$ cat src/rtl/alu_pkg.sv
// alu_pkg: shared state encodings, ALU opcode constants and default widths
package alu_pkg;
  localparam int N_BUS_DEF = 8;
  localparam int N_OP_DEF = 6;
  localparam logic [7:0] OP_ADD = 8'h20;
  localparam logic [7:0] OP_SUB = 8'h22;
  localparam logic [7:0] OP_AND = 8'h24;
  localparam logic [7:0] OP_OR  = 8'h25;
  localparam logic [7:0] OP_XOR = 8'h26;
  localparam logic [7:0] OP_SRA = 8'h03;
  localparam logic [7:0] OP_SRL = 8'h02;
  localparam logic [7:0] OP_NOR = 8'h27;
  typedef enum logic [2:0] {S_WAIT_A, S_WAIT_B, S_WAIT_OP, S_EXEC, S_SEND} state_t;
endpackage

$ cat src/rtl/alu_rx_sequencer_idle_timer.sv
// idle_timer: counts enabled idle clocks, expire is high combinationally on the last allowed one
module idle_timer #(
  parameter int TIMEOUT_CYC = 1000000
) (
  input  logic clk,
  input  logic rst,
  input  logic clear,
  input  logic en,
  output logic expire
);
  localparam int W = TIMEOUT_CYC > 2 ? $clog2(TIMEOUT_CYC) : 1;
  logic [W-1:0] cnt;
  assign expire = en && cnt == W'(TIMEOUT_CYC - 1);
  always_ff @(posedge clk)
    cnt <= (rst || clear) ? '0 : en ? cnt + 1'b1 : cnt;
endmodule

$ cat src/rtl/alu_rx_sequencer.sv
// alu_rx_sequencer: loads A, B, opcode from rx bytes into ALU operands and returns the ALU result byte to tx
module alu_rx_sequencer
  import alu_pkg::*;
#(
  parameter int N_BUS = N_BUS_DEF,
  parameter int N_OP = N_OP_DEF,
  parameter int TIMEOUT_CYC = 1000000
) (
  input  logic             i_clk,
  input  logic             i_reset,
  input  logic [7:0]       i_rx_data,
  input  logic             i_rx_valid,
  output logic [N_BUS-1:0] o_A,
  output logic [N_BUS-1:0] o_B,
  output logic [N_OP-1:0]  o_OP,
  input  logic [N_BUS-1:0] i_RES,
  output logic [7:0]       o_tx_data,
  output logic             o_tx_start,
  input  logic             i_tx_busy,
  output logic             o_busy,
  output logic             o_overrun,
  output logic             o_timeout
);
  state_t state, next;
  logic [N_BUS-1:0] res_q;
  logic expire;
  assign o_busy = state inside {S_EXEC, S_SEND};
  idle_timer #(.TIMEOUT_CYC(TIMEOUT_CYC)) u_idle_timer (
    .clk(i_clk),
    .rst(i_reset),
    .clear(next != state),
    .en(state inside {S_WAIT_B, S_WAIT_OP}),
    .expire(expire)
  );
  always_comb begin
    next = state;
    unique case (state)
      S_WAIT_A:  next = i_rx_valid ? S_WAIT_B : state;
      S_WAIT_B:  next = i_rx_valid ? S_WAIT_OP : expire ? S_WAIT_A : state;
      S_WAIT_OP: next = i_rx_valid ? S_EXEC : expire ? S_WAIT_A : state;
      S_EXEC:    next = S_SEND;
      S_SEND:    next = i_tx_busy ? state : S_WAIT_A;
      default:   next = S_WAIT_A;
    endcase
  end
  always_ff @(posedge i_clk)
    state <= i_reset ? S_WAIT_A : next;
  always_ff @(posedge i_clk) begin
    if (i_reset) begin
      o_A <= '0;
      o_B <= '0;
      o_OP <= '0;
      res_q <= '0;
      o_tx_data <= '0;
      o_tx_start <= 1'b0;
      o_overrun <= 1'b0;
      o_timeout <= 1'b0;
    end else begin
      o_tx_start <= state == S_SEND && !i_tx_busy;
      o_timeout <= expire && !i_rx_valid;
      if (state == S_WAIT_A && i_rx_valid) o_A <= i_rx_data[N_BUS-1:0];
      if (state == S_WAIT_B && i_rx_valid) o_B <= i_rx_data[N_BUS-1:0];
      if (state == S_WAIT_OP && i_rx_valid) o_OP <= i_rx_data[N_OP-1:0];
      if (state == S_EXEC) res_q <= i_RES;
      if (state == S_SEND && !i_tx_busy) o_tx_data <= 8'(res_q);
      if (o_busy && i_rx_valid) o_overrun <= 1'b1;
    end
  end
endmodule
$ cat config.mk
export PLATFORM = ihp-sg13g2
export DESIGN_NAME = alu_rx_sequencer
export DESIGN_NICKNAME = d
export VERILOG_FILES = /design/src/rtl/alu_pkg.sv /design/src/rtl/alu_rx_sequencer_idle_timer.sv /design/src/rtl/alu_rx_sequencer.sv
export SDC_FILE = /design/constraint.sdc
export NUM_CORES = 1
export LEC_CHECK = 0
export BUFFER_PORTS_ARGS = -buffer_cell sg13g2_buf_2
export CAP_MARGIN = 5
export CORE_MARGIN = 20
export CORE_UTILIZATION = 25
export DETAILED_ROUTE_END_ITERATION = 16
export MAX_ROUTING_LAYER = Metal4
export PLACE_DENSITY_LB_ADDON = 0.08
export SYNTH_ARGS = -nofsm -noshare
export SYNTH_HDL_FRONTEND = slang
export SYNTH_HIERARCHICAL = 1
export SYNTH_SLANG_ARGS = --single-unit
$ cat constraint.sdc
create_clock -name i_clk -period 5.5 [get_ports i_clk]
set_input_delay 1.1 -clock i_clk [delete_from_list [all_inputs] [get_ports i_clk]]
set_output_delay 1.1 -clock i_clk [all_outputs]
set_load 0.02 [all_outputs]
==> Word-level counts from Yosys, hierarchy flattened <==
Index checks and enable logic that the tools add are counted.
{ "op_classes": {"addsub": 1, "n_mux": 6, "n_reduce_logical": 13, "eq_ne": 6} }
{ "op_table": {"columns": ["op", "count"], "rows": [
  ["adder 20 x 1 -> 20 bit, second input constant", 1],
  ["equality test 20 bit, second input constant", 1],
  ["2-to-1 mux 3 bit", 5],
  ["case mux 3 bit (5 select lines)", 1],
  ["logical AND 1 bit", 7],
  ["equality test 3 x 2 -> 1 bit, second input constant", 2],
  ["nonzero test 2 bit", 2],
  ["equality test 3 x 1 -> 1 bit, second input constant", 1],
  ["equality test 3 bit, second input constant", 1],
  ["logical NOT 3 bit", 1],
  ["inequality test 3 bit", 1],
  ["logical NOT 1 bit", 2],
  ["logical OR 1 bit", 1]
]} }
{ "word_totals": {"in_bits": 20, "register_bits": 64, "output_inout_bits": 34, "elab_cells": 36} }

==> Logic depth before layout (Yosys ltp) <==
Gate-level depths: netlist (run 1).
{ "logic_depth": {"word_depth": 8, "depth_mapped": 15, "mapped_depth_nobuf": 11} }

==> Cells and area by module <==
Netlist (run 1), hierarchy kept.
{ "modules_own_cells": {"columns": ["mod", "seq_area_each_um2", "cells_each", "n_inst", "area_per_inst_um2"], "rows": [
  ["alu_rx_sequencer", 2155.5, 199, 1, 3712.2],
  ["idle_timer", 979.8, 107, 1, 1876.1]
]} }

==> Worst setup path after synthesis (run 1) <==
OpenSTA, ideal clock, no wires.
{ "synth_timing": {"path_type": "reg2reg", "startpoint": "register state[0]", "endpoint": "register u_idle_timer.cnt[0]", "path_stages_with_launch": 16, "arrival_time_ps": 1906, "setup_slack_ps": 3470, "required_ps": 5376, "path_buffers": 4, "setup_time_ps": 124, "synth_period_minus_slack_ps": 2030, "path_cell_list": "dfrbpq_1 buf_8 nor2b_1 buf_1 o21ai_1 inv_1 and4_1 buf_8 nand3_1 nor4_1 a21oi_1 o21ai_1 and2_1 or2_1 buf_1 nor2_1"} }
{ "synth_via": {"elab_chain_len": 8, "word_cells_on_any_way": 15, "classes_between": "5 x eq/ne; 6 x mux; 4 x reduce/logical"} }
{ "synth_rtl": {"columns": ["item", "line_no", "source"], "rows": [
  ["start: declaration", "alu_rx_sequencer.sv:24", "state_t state, next;"],
  ["start signal: assignment", "alu_rx_sequencer.sv:47", "state <= i_reset ? S_WAIT_A : next;"],
  ["equality test 3 x 1 -> 1 bit / equality test 3 x 2 -> 1 bit (equally long branches)", "alu_rx_sequencer.sv:32", ".en(state inside {S_WAIT_B, S_WAIT_OP}),"],
  ["nonzero test 2 bit (*)", "alu_rx_sequencer.sv:32", null],
  ["logical AND 1 bit (*)", "alu_rx_sequencer_idle_timer.sv:13", "assign expire = en && cnt == W'(TIMEOUT_CYC - 1);"],
  ["via expire", "alu_rx_sequencer.sv:26", "logic expire;"],
  ["2-to-1 mux 3 bit (*)", "alu_rx_sequencer.sv:39, alu_rx_sequencer.sv:40", null],
  ["2-to-1 mux 3 bit, on equally long branches", "alu_rx_sequencer.sv:40, alu_rx_sequencer.sv:39", null],
  ["case mux 3 bit (5 select lines) (*)", "alu_rx_sequencer.sv:37", "unique case (state)"],
  ["inequality test 3 bit (*)", "alu_rx_sequencer.sv:31", ".clear(next != state),"],
  ["logical OR 1 bit (*)", "alu_rx_sequencer_idle_timer.sv:15", "cnt <= (rst || clear) ? '0 : en ? cnt + 1'b1 : cnt;"],
  ["end signal: assignment", "alu_rx_sequencer_idle_timer.sv:15", null],
  ["end: declaration", "alu_rx_sequencer_idle_timer.sv:12", "logic [W-1:0] cnt;"]
]} }
The timed path passes the listed nets; every way through them passes the cells marked *.
A chain may end at the register's enable or synchronous reset.

==> Worst setup path after layout (run 1) <==
{ "layout_timing": {"startpoint": "register state[1]", "endpoint": "register u_idle_timer.cnt[14]"} }
The elaborated chain is that of the path after synthesis.

==> results of run 1 <==
==> cell families (layout without fill, tap and decap cells) <==
| logic type | Yosys count | count (layout) | share of synthesized area |
|---|---|---|---|
| and+or+nand+nor | 116 | 116 | 0.199 |
| AOI/OAI and AO/OA | 72 | 72 | 0.118 |
| DFF | 64 | 64 | 0.561 |
| buffers and inverters | 26 | 102 | 0.0419 |
| muxes | 16 | 16 | 0.0519 |
| xor gates and xnor gates | 10 | 10 | 0.0260 |
| other | 2 | 64 | 0.00260 |
==> Yosys cell counts (4+ instances only) <==
cell type	n	area, µm²
sg13g2_or3_1	8	102
sg13g2_inv_1	7	38.1
sg13g2_o21ai_1	35	318
sg13g2_xnor2_1	4	58.1
sg13g2_a21oi_1	35	318
sg13g2_nand3_1	29	263
sg13g2_and4_1	5	72.6
sg13g2_xor2_1	6	87.1
sg13g2_nor2b_1	30	272
sg13g2_mux2_1	16	290
sg13g2_buf_1	14	102
sg13g2_nand4_1	6	65.3
sg13g2_dfrbpq_1	64	3140
sg13g2_nor2_1	14	102
sg13g2_nand2_1	6	43.5
==> path summary, 6_finish.rpt <==
check,slack [ps],start,depth (start not counted),endpoint
max,3060,state[1],14,u_idle_timer/cnt[14]
min,310,u_idle_timer/cnt[19],2,u_idle_timer/cnt[19]
max reg2reg,3060,state[1],14,u_idle_timer/cnt[14]
min reg2reg,310,u_idle_timer/cnt[19],2,u_idle_timer/cnt[19]
==> per-layer routing <==
metal	global-route usage	vias up	share of wire
Metal3	0.0757	9	0.47
Metal5	-	-	0
Metal2	0.103	1043	0.53
Metal1	-	1345	-
Metal4	0	0	0.0045
==> critical path, cell delays in order, from the launching register on <==
cell             delay [ps]
sg13g2_dfrbpq_1         170
sg13g2_buf_1            130
sg13g2_nor2b_1          130
sg13g2_o21ai_1          120
sg13g2_inv_1            100
sg13g2_and4_1           260
sg13g2_nand3_1          210
sg13g2_nor4_1           360
sg13g2_a21oi_1          140
sg13g2_o21ai_1          110
sg13g2_and2_1           100
sg13g2_or2_1            130
sg13g2_buf_1            150
sg13g2_buf_1            160
sg13g2_a21oi_1           50
==> flip-flops by register name, indices dropped and copies added, names as in the netlist <==
signal / flops
o_tx_data: 8
state: 3
u_idle_timer/cnt: 20
o_overrun: 1
o_timeout: 1
o_OP: 6
o_B: 8
res_q: 8
o_tx_start: 1
o_A: 8
==> metrics by stage <==
stage | std cells | hold WS, ps | setup slack [ps] | area [µm²] | total power, W
2_1_floorplan | 368 | 281 | 3470 | 6040 | 0.000680
3_3_place_gp | 427 | 293 | 3150 | 6500 | 0.000700
3_5_place_dp | 427 | 300 | 3060 | 6500 | 0.000700
4_1_cts | 444 | 308 | 3050 | 7250 | 0.00131
5_1_grt | 444 | 328 | 2780 | 7250 | 0.00134
6_report | 444 | 305 | 3060 | 7250 | 0.00129
==> where the power goes <==
part	switching (W)	total (W)	internal, W
Combinational	0.0000331	0.0000497	0.0000166
Sequential	0.00000295	0.000644	0.000641
Clock	0.000166	0.000601	0.000434
==> cell usage in the layout, fill, tap and decap left out <==
cell             synthesis  routed
sg13g2_a21o_1            1       1
sg13g2_a21oi_1          35      35
sg13g2_a22oi_1           1       1
sg13g2_and2_1            3       3
sg13g2_and4_1            5       5
sg13g2_buf_1            14      25
sg13g2_buf_16            0      16
sg13g2_buf_2             1      53
sg13g2_buf_8             3       1
sg13g2_dfrbpq_1         64      64
sg13g2_inv_1             7       7
sg13g2_mux2_1           16      16
sg13g2_nand2_1           6       6
sg13g2_nand2b_1          3       3
sg13g2_nand3_1          29      29
sg13g2_nand3b_1          3       3
sg13g2_nand4_1           6       6
sg13g2_nor2_1           14      14
sg13g2_nor2b_1          30      30
sg13g2_nor3_1            3       3
sg13g2_nor3_2            1       1
sg13g2_nor4_1            2       2
sg13g2_o21ai_1          35      35
sg13g2_or2_1             2       2
sg13g2_or3_1             8       8
sg13g2_or4_1             1       1
sg13g2_tiehi             2      64
sg13g2_xnor2_1           4       4
sg13g2_xor2_1            6       6
==> layout make-up <==
class	instances	area, µm²
clock buffers	17	749
inverters	7	38.1
fillers	1407	14200
repair buffers	78	662
flip-flops and latches	64	3140
tie cells	64	464
multi-input cells	214	2200
==> results.txt, run 1 <==
The placed wire-length estimate is between 8000 and 9000 µm. In this run the standard cell core region covers 21400 µm². The critical path arrival is 2610 ps. The flow ran to the end, but the final reports show violations. The number of max-capacitance violations reported is 0.

The count of H-tree levels built during CTS came out at 4. The final worst-path cycle share is 0.444. The diode insertion count for antenna repair came out at 0. Input and output buffers added on the ports amount to 53. The wire length on Metal3 came out at a little over 5000 µm. The proportion of synthesized chip area in sequential cells came out at 0.561. The floorplan step set the die width to between 150 and 200 µm. The layout net count came out at ~470. During synthesis, Yosys emitted a total of 4 warnings. Across every metal layer, demand over resource in global routing totals 0.0609. The final design utilization is 0.338. The clock root buffer is sg13g2_buf_8. The number of register bits inferred by synthesis came out at 64.

Setup repair after global routing left no endpoint under its margin. The buffer levels on the longest clock path is 2. The global-route wire length before repair is around 17000 µm. The initial antenna violation count was 0.

The number of setup buffers added after CTS is 0. The number of well taps came out at 0. The maximum vdd drop came out at between 0.002 and 0.003 V.

The via count of the first global-routing pass came to ~2600. The kind of end point of the critical path is a flip-flop. The clock sink count is 64.

The post-route minimum period is approximately 2400 ps. STA puts the critical path data required time at ~5700 ps. The count of different cell masters after synthesis is 29. For this run, the leading register cell type out of synthesis is sg13g2_dfrbpq_1.

The relative slew slack came out at 0.861. The post-synthesis to final-layout area growth is 29.8%. The hold violation total from the final report is 0.

After detailed routing, the number of remaining DRC violations is 0. The global placer's final weighted congestion came out at around 0.62. The sum of routed wire segments on Metal2 came out at 5820 µm. Setup violations remaining at the end of the flow were counted as 0. The synthesized instance count came out at around 310. The floorplan row count came out at 38.

The final reports fail on max-fanout violations. The slew at the pin closest to its max-slew limit came out at between 300 and 400 ps. Once the clock tree was built, the resizer swapped 0 gates to a different size.

The total congestion overflow after global routing came out at 0. The netlist area before placement came out at 5590 µm². The clock latency at the later pin of the worst-skew pair came out at 290 ps.

Dividing the detail-routed wire length by the instance count gives around 25 µm. The pin count of the biggest net entering global routing came out at 17. The total power per unit cell area came out at approximately 180 nW/µm². The post-detailed-routing wire length is 11000 µm. The clock tree from TritonCTS is done. The post-detailed-route via-to-cell ratio is 5.40. In this run the remaining antenna-violating nets after routing total 0. The highest fanout seen on the critical path came out at 8. The final route contains about 2400 vias.

The overall die height came out at around 190 µm. The top achievable clock speed came out at approximately 410 MHz. The number of CTS-inserted buffers came out at 17. The max-fanout violation count came out at 1. Clock-pin slew was measured on the worst setup and hold paths at 30 ps.

Setup total negative slack on the finished layout was measured at 0 ps. Averaged over all synthesized cells, the footprint is approximately 18 µm². The number of pins exceeding their max-slew limit in the final report came out at 0.

The number of ports placed on the die boundary is 54. The die area is around 36000 µm². The kind of start point of the critical path is a flip-flop.

The leakage power summed over all cells is between 900 and 1000 nW. For this design, the CTS-stage hold fixing added 0 buffers. The starting density of the core came out at 0.261. The critical path is of the flip-flop to flip-flop type. The final setup skew is ~3.1 ps.

The detailed router finished its first iteration with just under 60 violations. In the final layout, the share of cells above drive strength 1 is 0.160. The tightest min-delay check is of the flip-flop to flip-flop type.

The routed length on Metal4 came out at ~49 µm. The first detailed-routing pass took 4 iterations.
Note: power is estimated with default switching activity, not from simulation.
==> inputs of run 2 (changes only) <==
- clock period: 5.5 -> 2.4 ns (I/O delays scaled with it)
==> results.txt, run 2 (same netlist as run 1, synthesis figures left out) <==
The fraction of layout cells with a size suffix above 1 came out at 0.162 (was 0.160). The final design utilization is 0.339 (was 0.338). The routed via count came out at 2398 (was 2397).

The diode insertion count for antenna repair came to 0 (unchanged). The global-route wire length before repair came out at 17700 µm (was 17100 µm). The type of the worst setup path is flip-flop to flip-flop (unchanged).

The die area is 35900 µm² (unchanged). The DRC violations left is 0 (unchanged). The number of ports placed on the die boundary came to 54 (unchanged). The count of buffers inserted at the top-level ports was 53 (unchanged).

The kind of end point of the critical path is a flip-flop (unchanged). The leakage power summed over all cells came out at 918 nW (was 920 nW). The number of max-capacitance violations reported came out at 0 (unchanged). The relative slew slack came to 0.874 (was 0.861). The number of CTS-inserted buffers came to 17 (unchanged).

The top achievable clock speed is 499 MHz (was 409 MHz). The initial antenna violation count came out at 0 (unchanged). The final routed wire length divided by cell count is 25.1 µm (was 24.7 µm). The placed wire-length estimate is 8620 µm (was 8490 µm). The clock sink count came out at 64 (unchanged). Most used cells in the layout excluding fill and tap cells: sg13g2_dfrbpq_1 (64), sg13g2_tiehi (64), sg13g2_buf_2 (53) (unchanged). The total track usage came to 0.0618 (was 0.0609). The summed negative setup slack over all endpoints is 0 ps (unchanged). The post-detailed-route via-to-cell ratio is 5.39 (was 5.40). The final worst-path cycle share was 0.836 (was 0.444). The overall die height is 190 µm (unchanged). The count of H-tree levels built during CTS came out at 4 (unchanged). The worst path buffer plus inverter count came out at 2 (was 4). The max-fanout violation count is 1 (unchanged). The clock transition time at the flip-flop clock pins of the worst setup and hold paths was 30 ps (about the same). The hold path startpoint was o_A[4] (was u_idle_timer/cnt[19]). The cell class contributing the biggest share of worst-path delay is simple AND/OR/NAND/NOR gates (unchanged). The horizontal extent of the die is 190 µm (unchanged). The global placer's final weighted congestion came out at 0.627 (was 0.625). The clock latency at the later pin of the worst-skew pair came out at 290 ps (about the same). The register bank with the most flops is u_idle_timer/cnt (unchanged). The clock tree from TritonCTS is done (unchanged).

The number of cells in the design after placement came out at 428 (was 427). The clock root buffer is sg13g2_buf_8 (unchanged). The number of cells in the finished layout apart from fillers came out at 445 (was 444).

Run status: finished with violations (unchanged). The number of cells on the worst reg-to-reg path is 12 (was 14). The slowest cell on the critical path was sg13g2_nor4_2 (was sg13g2_nor4_1). The kind of start point of the critical path is a flip-flop (unchanged).

The final setup violation count came out at 0 (unchanged). The number of well taps is 0 (unchanged). The worst hold slack is 307 ps (was 305 ps). The number of flip-flops in the largest register is 20 (unchanged). RSZ-0062 raised after global routing: no (unchanged).

The floorplan row count came out at 38 (unchanged). Series of cell instances along the critical path: nor2b_1 -> o21ai_1 -> inv_1 -> and4_1 -> nand3_1 -> nor4_2 -> a21oi_1 -> o21ai_1 -> and2_1 -> or2_1 -> buf_1 -> nor2_1 (was buf_1 -> nor2b_1 -> o21ai_1 -> inv_1 -> and4_1 -> nand3_1 -> nor4_1 -> a21oi_1 -> o21ai_1 -> and2_1 -> or2_1 -> buf_1 -> buf_1 -> a21oi_1). The buffer levels on the longest clock path came to 2 (unchanged). The pin count of the biggest net entering global routing is 17 (unchanged). The slew at the pin closest to its max-slew limit is 315 ps (was 349 ps). The number of DRC violations after detailed-routing iteration 0 came to 89 (was 58). The routed length on Metal4 came to 14 µm (was 49 µm). The hold violation total from the final report is 0 (unchanged). The post-synthesis to final-layout area growth came out at 30.1% (was 29.8%). The layout net count is 467 (was 466). The number of nets still failing antenna checks after routing is 0 (unchanged). The critical path arrival came out at 2170 ps (was 2610 ps). The cell area reported after detailed placement is 6510 µm² (was 6500 µm²). The final design instance area without fill came out at 7270 µm² (was 7250 µm²). The area of the core was 21400 µm² (unchanged). The starting density of the core is 0.261 (unchanged). The highest fanout seen on the critical path was 8 (unchanged). The post-detailed-routing wire length is 11200 µm (was 11000 µm).

The sum of routed wire segments on Metal2 came out at 6070 µm (was 5820 µm). The maximum vdd drop came out at 0.0122 V (was 0.00271 V). The total congestion overflow after global routing came out at 0 (unchanged). The number of instances on the worst hold path came to 2 (unchanged). The worst reg2reg path startpoint is state[1] (unchanged). The stage delay of the slowest cell on the critical path is 260 ps (was 360 ps).

The number of pins exceeding their max-slew limit in the final report came to 0 (unchanged). The hold-critical path endpoint was o_A[4] (was u_idle_timer/cnt[19]). The number of detailed-route iterations in the first pass is 4 (unchanged). The slack of the worst reg-to-reg path came out at 390 ps (was 3060 ps).

Failing checks: max-fanout violations (unchanged). The most repeated library cell on the critical path is sg13g2_o21ai_1 (was sg13g2_buf_1). The worst hold path class was flip-flop to flip-flop (unchanged). The via count of the first global-routing pass is 2703 (was 2636). The number of setup buffers added after CTS is 0 (unchanged).

The data required time of the worst path came out at 2570 ps (was 5670 ps). The wire length on Metal3 came out at 5110 µm (about the same). The total power per unit cell area is 408 nW/µm² (was 178 nW/µm²). The end of the worst register-to-register path was u_idle_timer/cnt[3] (was u_idle_timer/cnt[14]).

The final setup skew is 3.58 ps (was 3.11 ps). The post-route minimum period is 2010 ps (was 2440 ps).
## run 2: cell types whose count changed in the layout (fill, tap and decap cells not counted)
| cell | before | now |
|---|---|---|
| sg13g2_nor4_2 | 0 | 1 |
| sg13g2_nor4_1 | 2 | 1 |
| sg13g2_buf_1 | 25 | 26 |
## run 2: per-layer routing
layer / share of wire / track usage / vias up
Metal5: 0 / - / -
Metal4: 0.0013 / 0 / 0
Metal3: 0.46 / 0.0757 / 6
Metal2: 0.54 / 0.106 / 1051
Metal1: - / - / 1341
## run 2: what timing repair did
item	in CTS	in global routing
setup endpoints to repair	0	7
resized for setup	0	1
hold buffers	0	0
## run 2: worst max path at each step
stage                     cells past startpoint      from  slack [ps]                    to
after global placement                       12  state[1]         350  u_idle_timer/cnt[13]
after detailed placement                     12  state[1]         210   u_idle_timer/cnt[3]
after CTS                                    12  state[1]         210   u_idle_timer/cnt[0]
after global routing                         12  state[1]         150   u_idle_timer/cnt[0]
after floorplan                              15  state[0]         370   u_idle_timer/cnt[0]
final                                        12  state[1]         390   u_idle_timer/cnt[3]
## run 2: area by class of cell
cell class | instances | area [µm²]
Fill cell | 1421 | 14200
Sequential cell | 64 | 3140
Multi-Input combinational cell | 214 | 2220
Clock buffer | 17 | 749
Timing Repair Buffer | 79 | 670
Tie cell | 64 | 464
Inverter | 7 | 38.1
## run 2: power breakdown
group | internal [W] | switching, W | total [W]
logic | 0.0000379 | 0.0000767 | 0.000115
clock network | 0.000995 | 0.000379 | 0.00137
registers | 0.00147 | 0.00000687 | 0.00148
## run 2: worst reg2reg max path: cells and delay by family, from the launching register on
kind / cells / stage delay (ps)
and+or+nand+nor: 7 / 1060
DFF: 1 / 210
buffers and inverters: 2 / 290
AOI/OAI and AO/OA: 3 / 300
## run 2: per-stage QoR
stage	power [W]	worst slack, ps
2_1_floorplan	0.00156	370
3_5_place_dp	0.00160	206
6_report	0.00296	394
3_3_place_gp	0.00160	352
4_1_cts	0.00300	207
5_1_grt	0.00306	155
==> inputs of run 3 (changes only) <==
- clock period: 2.4 -> 1.85 ns (I/O delays scaled with it)
==> results.txt, run 3 (same netlist as run 1, synthesis figures left out) <==
The wire length on Metal3 came to 5310 µm (was 5110 µm). The register bank with the most flops was u_idle_timer/cnt (unchanged). The number of instances on the worst hold path came to 2 (unchanged). The clock root buffer is sg13g2_buf_8 (unchanged). Most used cells in the layout excluding fill and tap cells: sg13g2_dfrbpq_1 (64), sg13g2_tiehi (64), sg13g2_buf_2 (53) (unchanged). The count of H-tree levels built during CTS came out at 4 (unchanged).

The fill cell total of the finished layout is 1393 (was 1421). The fraction of layout cells with a size suffix above 1 came out at 0.171 (was 0.162). The clock transition time at the flip-flop clock pins of the worst setup and hold paths came out at 30 ps (about the same).

The highest fanout seen on the critical path came out at 8 (unchanged). The number of max-capacitance violations reported came out at 0 (unchanged). The summed negative setup slack over all endpoints came out at 0 ps (unchanged).

Failing checks: max-fanout violations (unchanged). The overall die height is 190 µm (unchanged). The number of ports placed on the die boundary came to 54 (unchanged).

The buffer levels on the longest clock path came to 2 (unchanged). The top achievable clock speed is 607 MHz (was 499 MHz). The via count of the first global-routing pass was 2704 (was 2703). The total congestion overflow after global routing is 0 (unchanged). The pin count of the biggest net entering global routing came out at 17 (unchanged).

The number of flip-flops in the largest register came to 20 (unchanged). The layout net count came out at 472 (was 467). The final worst-path cycle share came out at 0.891 (was 0.836). The post-detailed-route via-to-cell ratio came out at 5.45 (was 5.39). The routed via count was 2453 (was 2398).

The sum of routed wire segments on Metal2 was 5840 µm (was 6070 µm). The data required time of the worst path came to 2020 ps (was 2570 ps). The worst reg2reg path startpoint is state[1] (unchanged). The leakage power summed over all cells came to 917 nW (was 918 nW). The final setup skew was 5.17 ps (was 3.58 ps). The area of the core came to 21400 µm² (unchanged).

The number of CTS-inserted buffers was 17 (unchanged). The global-route wire length before repair is 17500 µm (was 17700 µm). The hold-fix buffer count after cts is 0 (unchanged).

The clock tree from TritonCTS is done (unchanged). The number of cells on the worst reg-to-reg path is 12 (unchanged). The critical path arrival came out at 1820 ps (was 2170 ps).

The stage delay of the slowest cell on the critical path came out at 220 ps (was 260 ps). The kind of start point of the critical path is a flip-flop (unchanged). The slack of the worst reg-to-reg path is 200 ps (was 390 ps). The worst hold path class is input pin to flip-flop (was flip-flop to flip-flop). The clock latency at the later pin of the worst-skew pair came out at 300 ps (was 290 ps). The initial antenna violation count is 0 (unchanged). The slew at the pin closest to its max-slew limit came out at 349 ps (was 315 ps).

The uppermost signal routing layer after detailed routing is Metal4 (unchanged). Run status: finished with violations (unchanged). The hold-critical path endpoint was res_q[2] (was o_A[4]).

The count of buffers inserted at the top-level ports was 53 (unchanged). The post-route minimum period came out at 1650 ps (was 2010 ps). The horizontal extent of the die came out at 190 µm (unchanged). The number of well taps came out at 0 (unchanged).

The total track usage came out at 0.0620 (was 0.0618). The slowest cell on the critical path is sg13g2_dfrbpq_1 (was sg13g2_nor4_2). The clock sink count came out at 64 (unchanged). Series of cell instances along the critical path: nor2b_2 -> o21ai_1 -> inv_1 -> and4_1 -> nand3_1 -> nor4_2 -> a21oi_1 -> o21ai_1 -> and2_1 -> or2_2 -> buf_8 -> a21oi_1 (was nor2b_1 -> o21ai_1 -> inv_1 -> and4_1 -> nand3_1 -> nor4_2 -> a21oi_1 -> o21ai_1 -> and2_1 -> or2_1 -> buf_1 -> nor2_1). The total power per unit cell area came out at 525 nW/µm² (was 408 nW/µm²). The final setup violation count came out at 0 (unchanged). The end of the worst register-to-register path was u_idle_timer/cnt[11] (was u_idle_timer/cnt[3]).

The hold violation total from the final report was 0 (unchanged). The final design utilization was 0.343 (was 0.339). The type of the worst setup path is flip-flop to flip-flop (unchanged). The number of nets still failing antenna checks after routing was 0 (unchanged).

The maximum vdd drop is 0.00482 V (was 0.0122 V). The kind of end point of the critical path is a flip-flop (unchanged). The floorplan row count is 38 (unchanged). The number of DRC violations after detailed-routing iteration 0 is 109 (was 89).

The number of pins exceeding their max-slew limit in the final report is 0 (unchanged). The die area came out at 35900 µm² (unchanged). The DRC violations left came out at 0 (unchanged). The hold path startpoint is i_reset (was o_A[4]). The final routed wire length divided by cell count came to 25.0 µm (was 25.1 µm).

The routed length on Metal4 is 90 µm (was 14 µm). The number of detailed-route iterations in the first pass came out at 4 (unchanged). The post-detailed-routing wire length came to 11200 µm (about the same).

RSZ-0062 raised after global routing: no (unchanged). The starting density of the core came out at 0.261 (unchanged). The relative slew slack is 0.861 (was 0.874).

The max-fanout violation count is 1 (unchanged). The diode insertion count for antenna repair came out at 0 (unchanged). The global placer's final weighted congestion is 0.639 (was 0.627). The placed wire-length estimate is 8430 µm (was 8620 µm). The post-synthesis to final-layout area growth is 31.5% (was 30.1%).
==> run 3: timing repair <==
item | in CTS | in global routing
gates resized for setup | 0 | 2
setup buffers | 0 | 1
setup endpoints to repair | 0 | 16
==> run 3: area by class of cell <==
type | count | area [µm²] | area share
tie | 64 | 464 | 0.0632
inverter | 7 | 38.1 | 0.00518
multi-input combinational | 214 | 2220 | 0.303
clock buffer | 17 | 749 | 0.102
timing repair buffer | 84 | 738 | 0.100
sequential | 64 | 3140 | 0.427
==> run 3: metrics by stage <==
step	hold slack (ps)	total power, W	area (µm²)	std cells	setup WS [ps]
global placement	291	0.00209	6590	432	176
floorplan	278	0.00202	6060	368	38.2
detailed placement	293	0.00209	6590	432	99.5
finish	247	0.00386	7350	450	202
global route	235	0.00398	7350	450	3.67
CTS	239	0.00390	7340	449	89.0
==> run 3: worst max-delay path by stage <==
stage / startpoint / endpoint / slack (ps) / depth (start not counted)
final: state[1] / u_idle_timer/cnt[11] / 200 / 12
after global routing: state[1] / u_idle_timer/cnt[12] / 4 / 12
after CTS: state[0] / u_idle_timer/cnt[16] / 90 / 12
after detailed placement: state[0] / u_idle_timer/cnt[11] / 100 / 12
after global placement: state[0] / u_idle_timer/cnt[12] / 180 / 12
after floorplan: state[0] / u_idle_timer/cnt[0] / 40 / 15
==> run 3: routing by layer <==
layer   vias up  track usage
Metal1     1350            -
Metal2     1075        0.106
Metal3       28       0.0756
Metal4        0            0
Metal5        -            -
==> run 3: worst max-delay path: cells and delay by family, from the launching register on <==
| kind | cells | cell delay, ps |
|---|---|---|
| AO/OA/AOI/OAI | 4 | 320 |
| buffers and inverters | 2 | 160 |
| flip-flops | 1 | 220 |
| AND/OR/NAND/NOR | 6 | 830 |
==> run 3: power breakdown <==
group	switching, W	total (W)	internal, W
Sequential	0.00000941	0.00191	0.00191
Clock	0.000495	0.00179	0.00129
Combinational	0.000100	0.000155	0.0000544
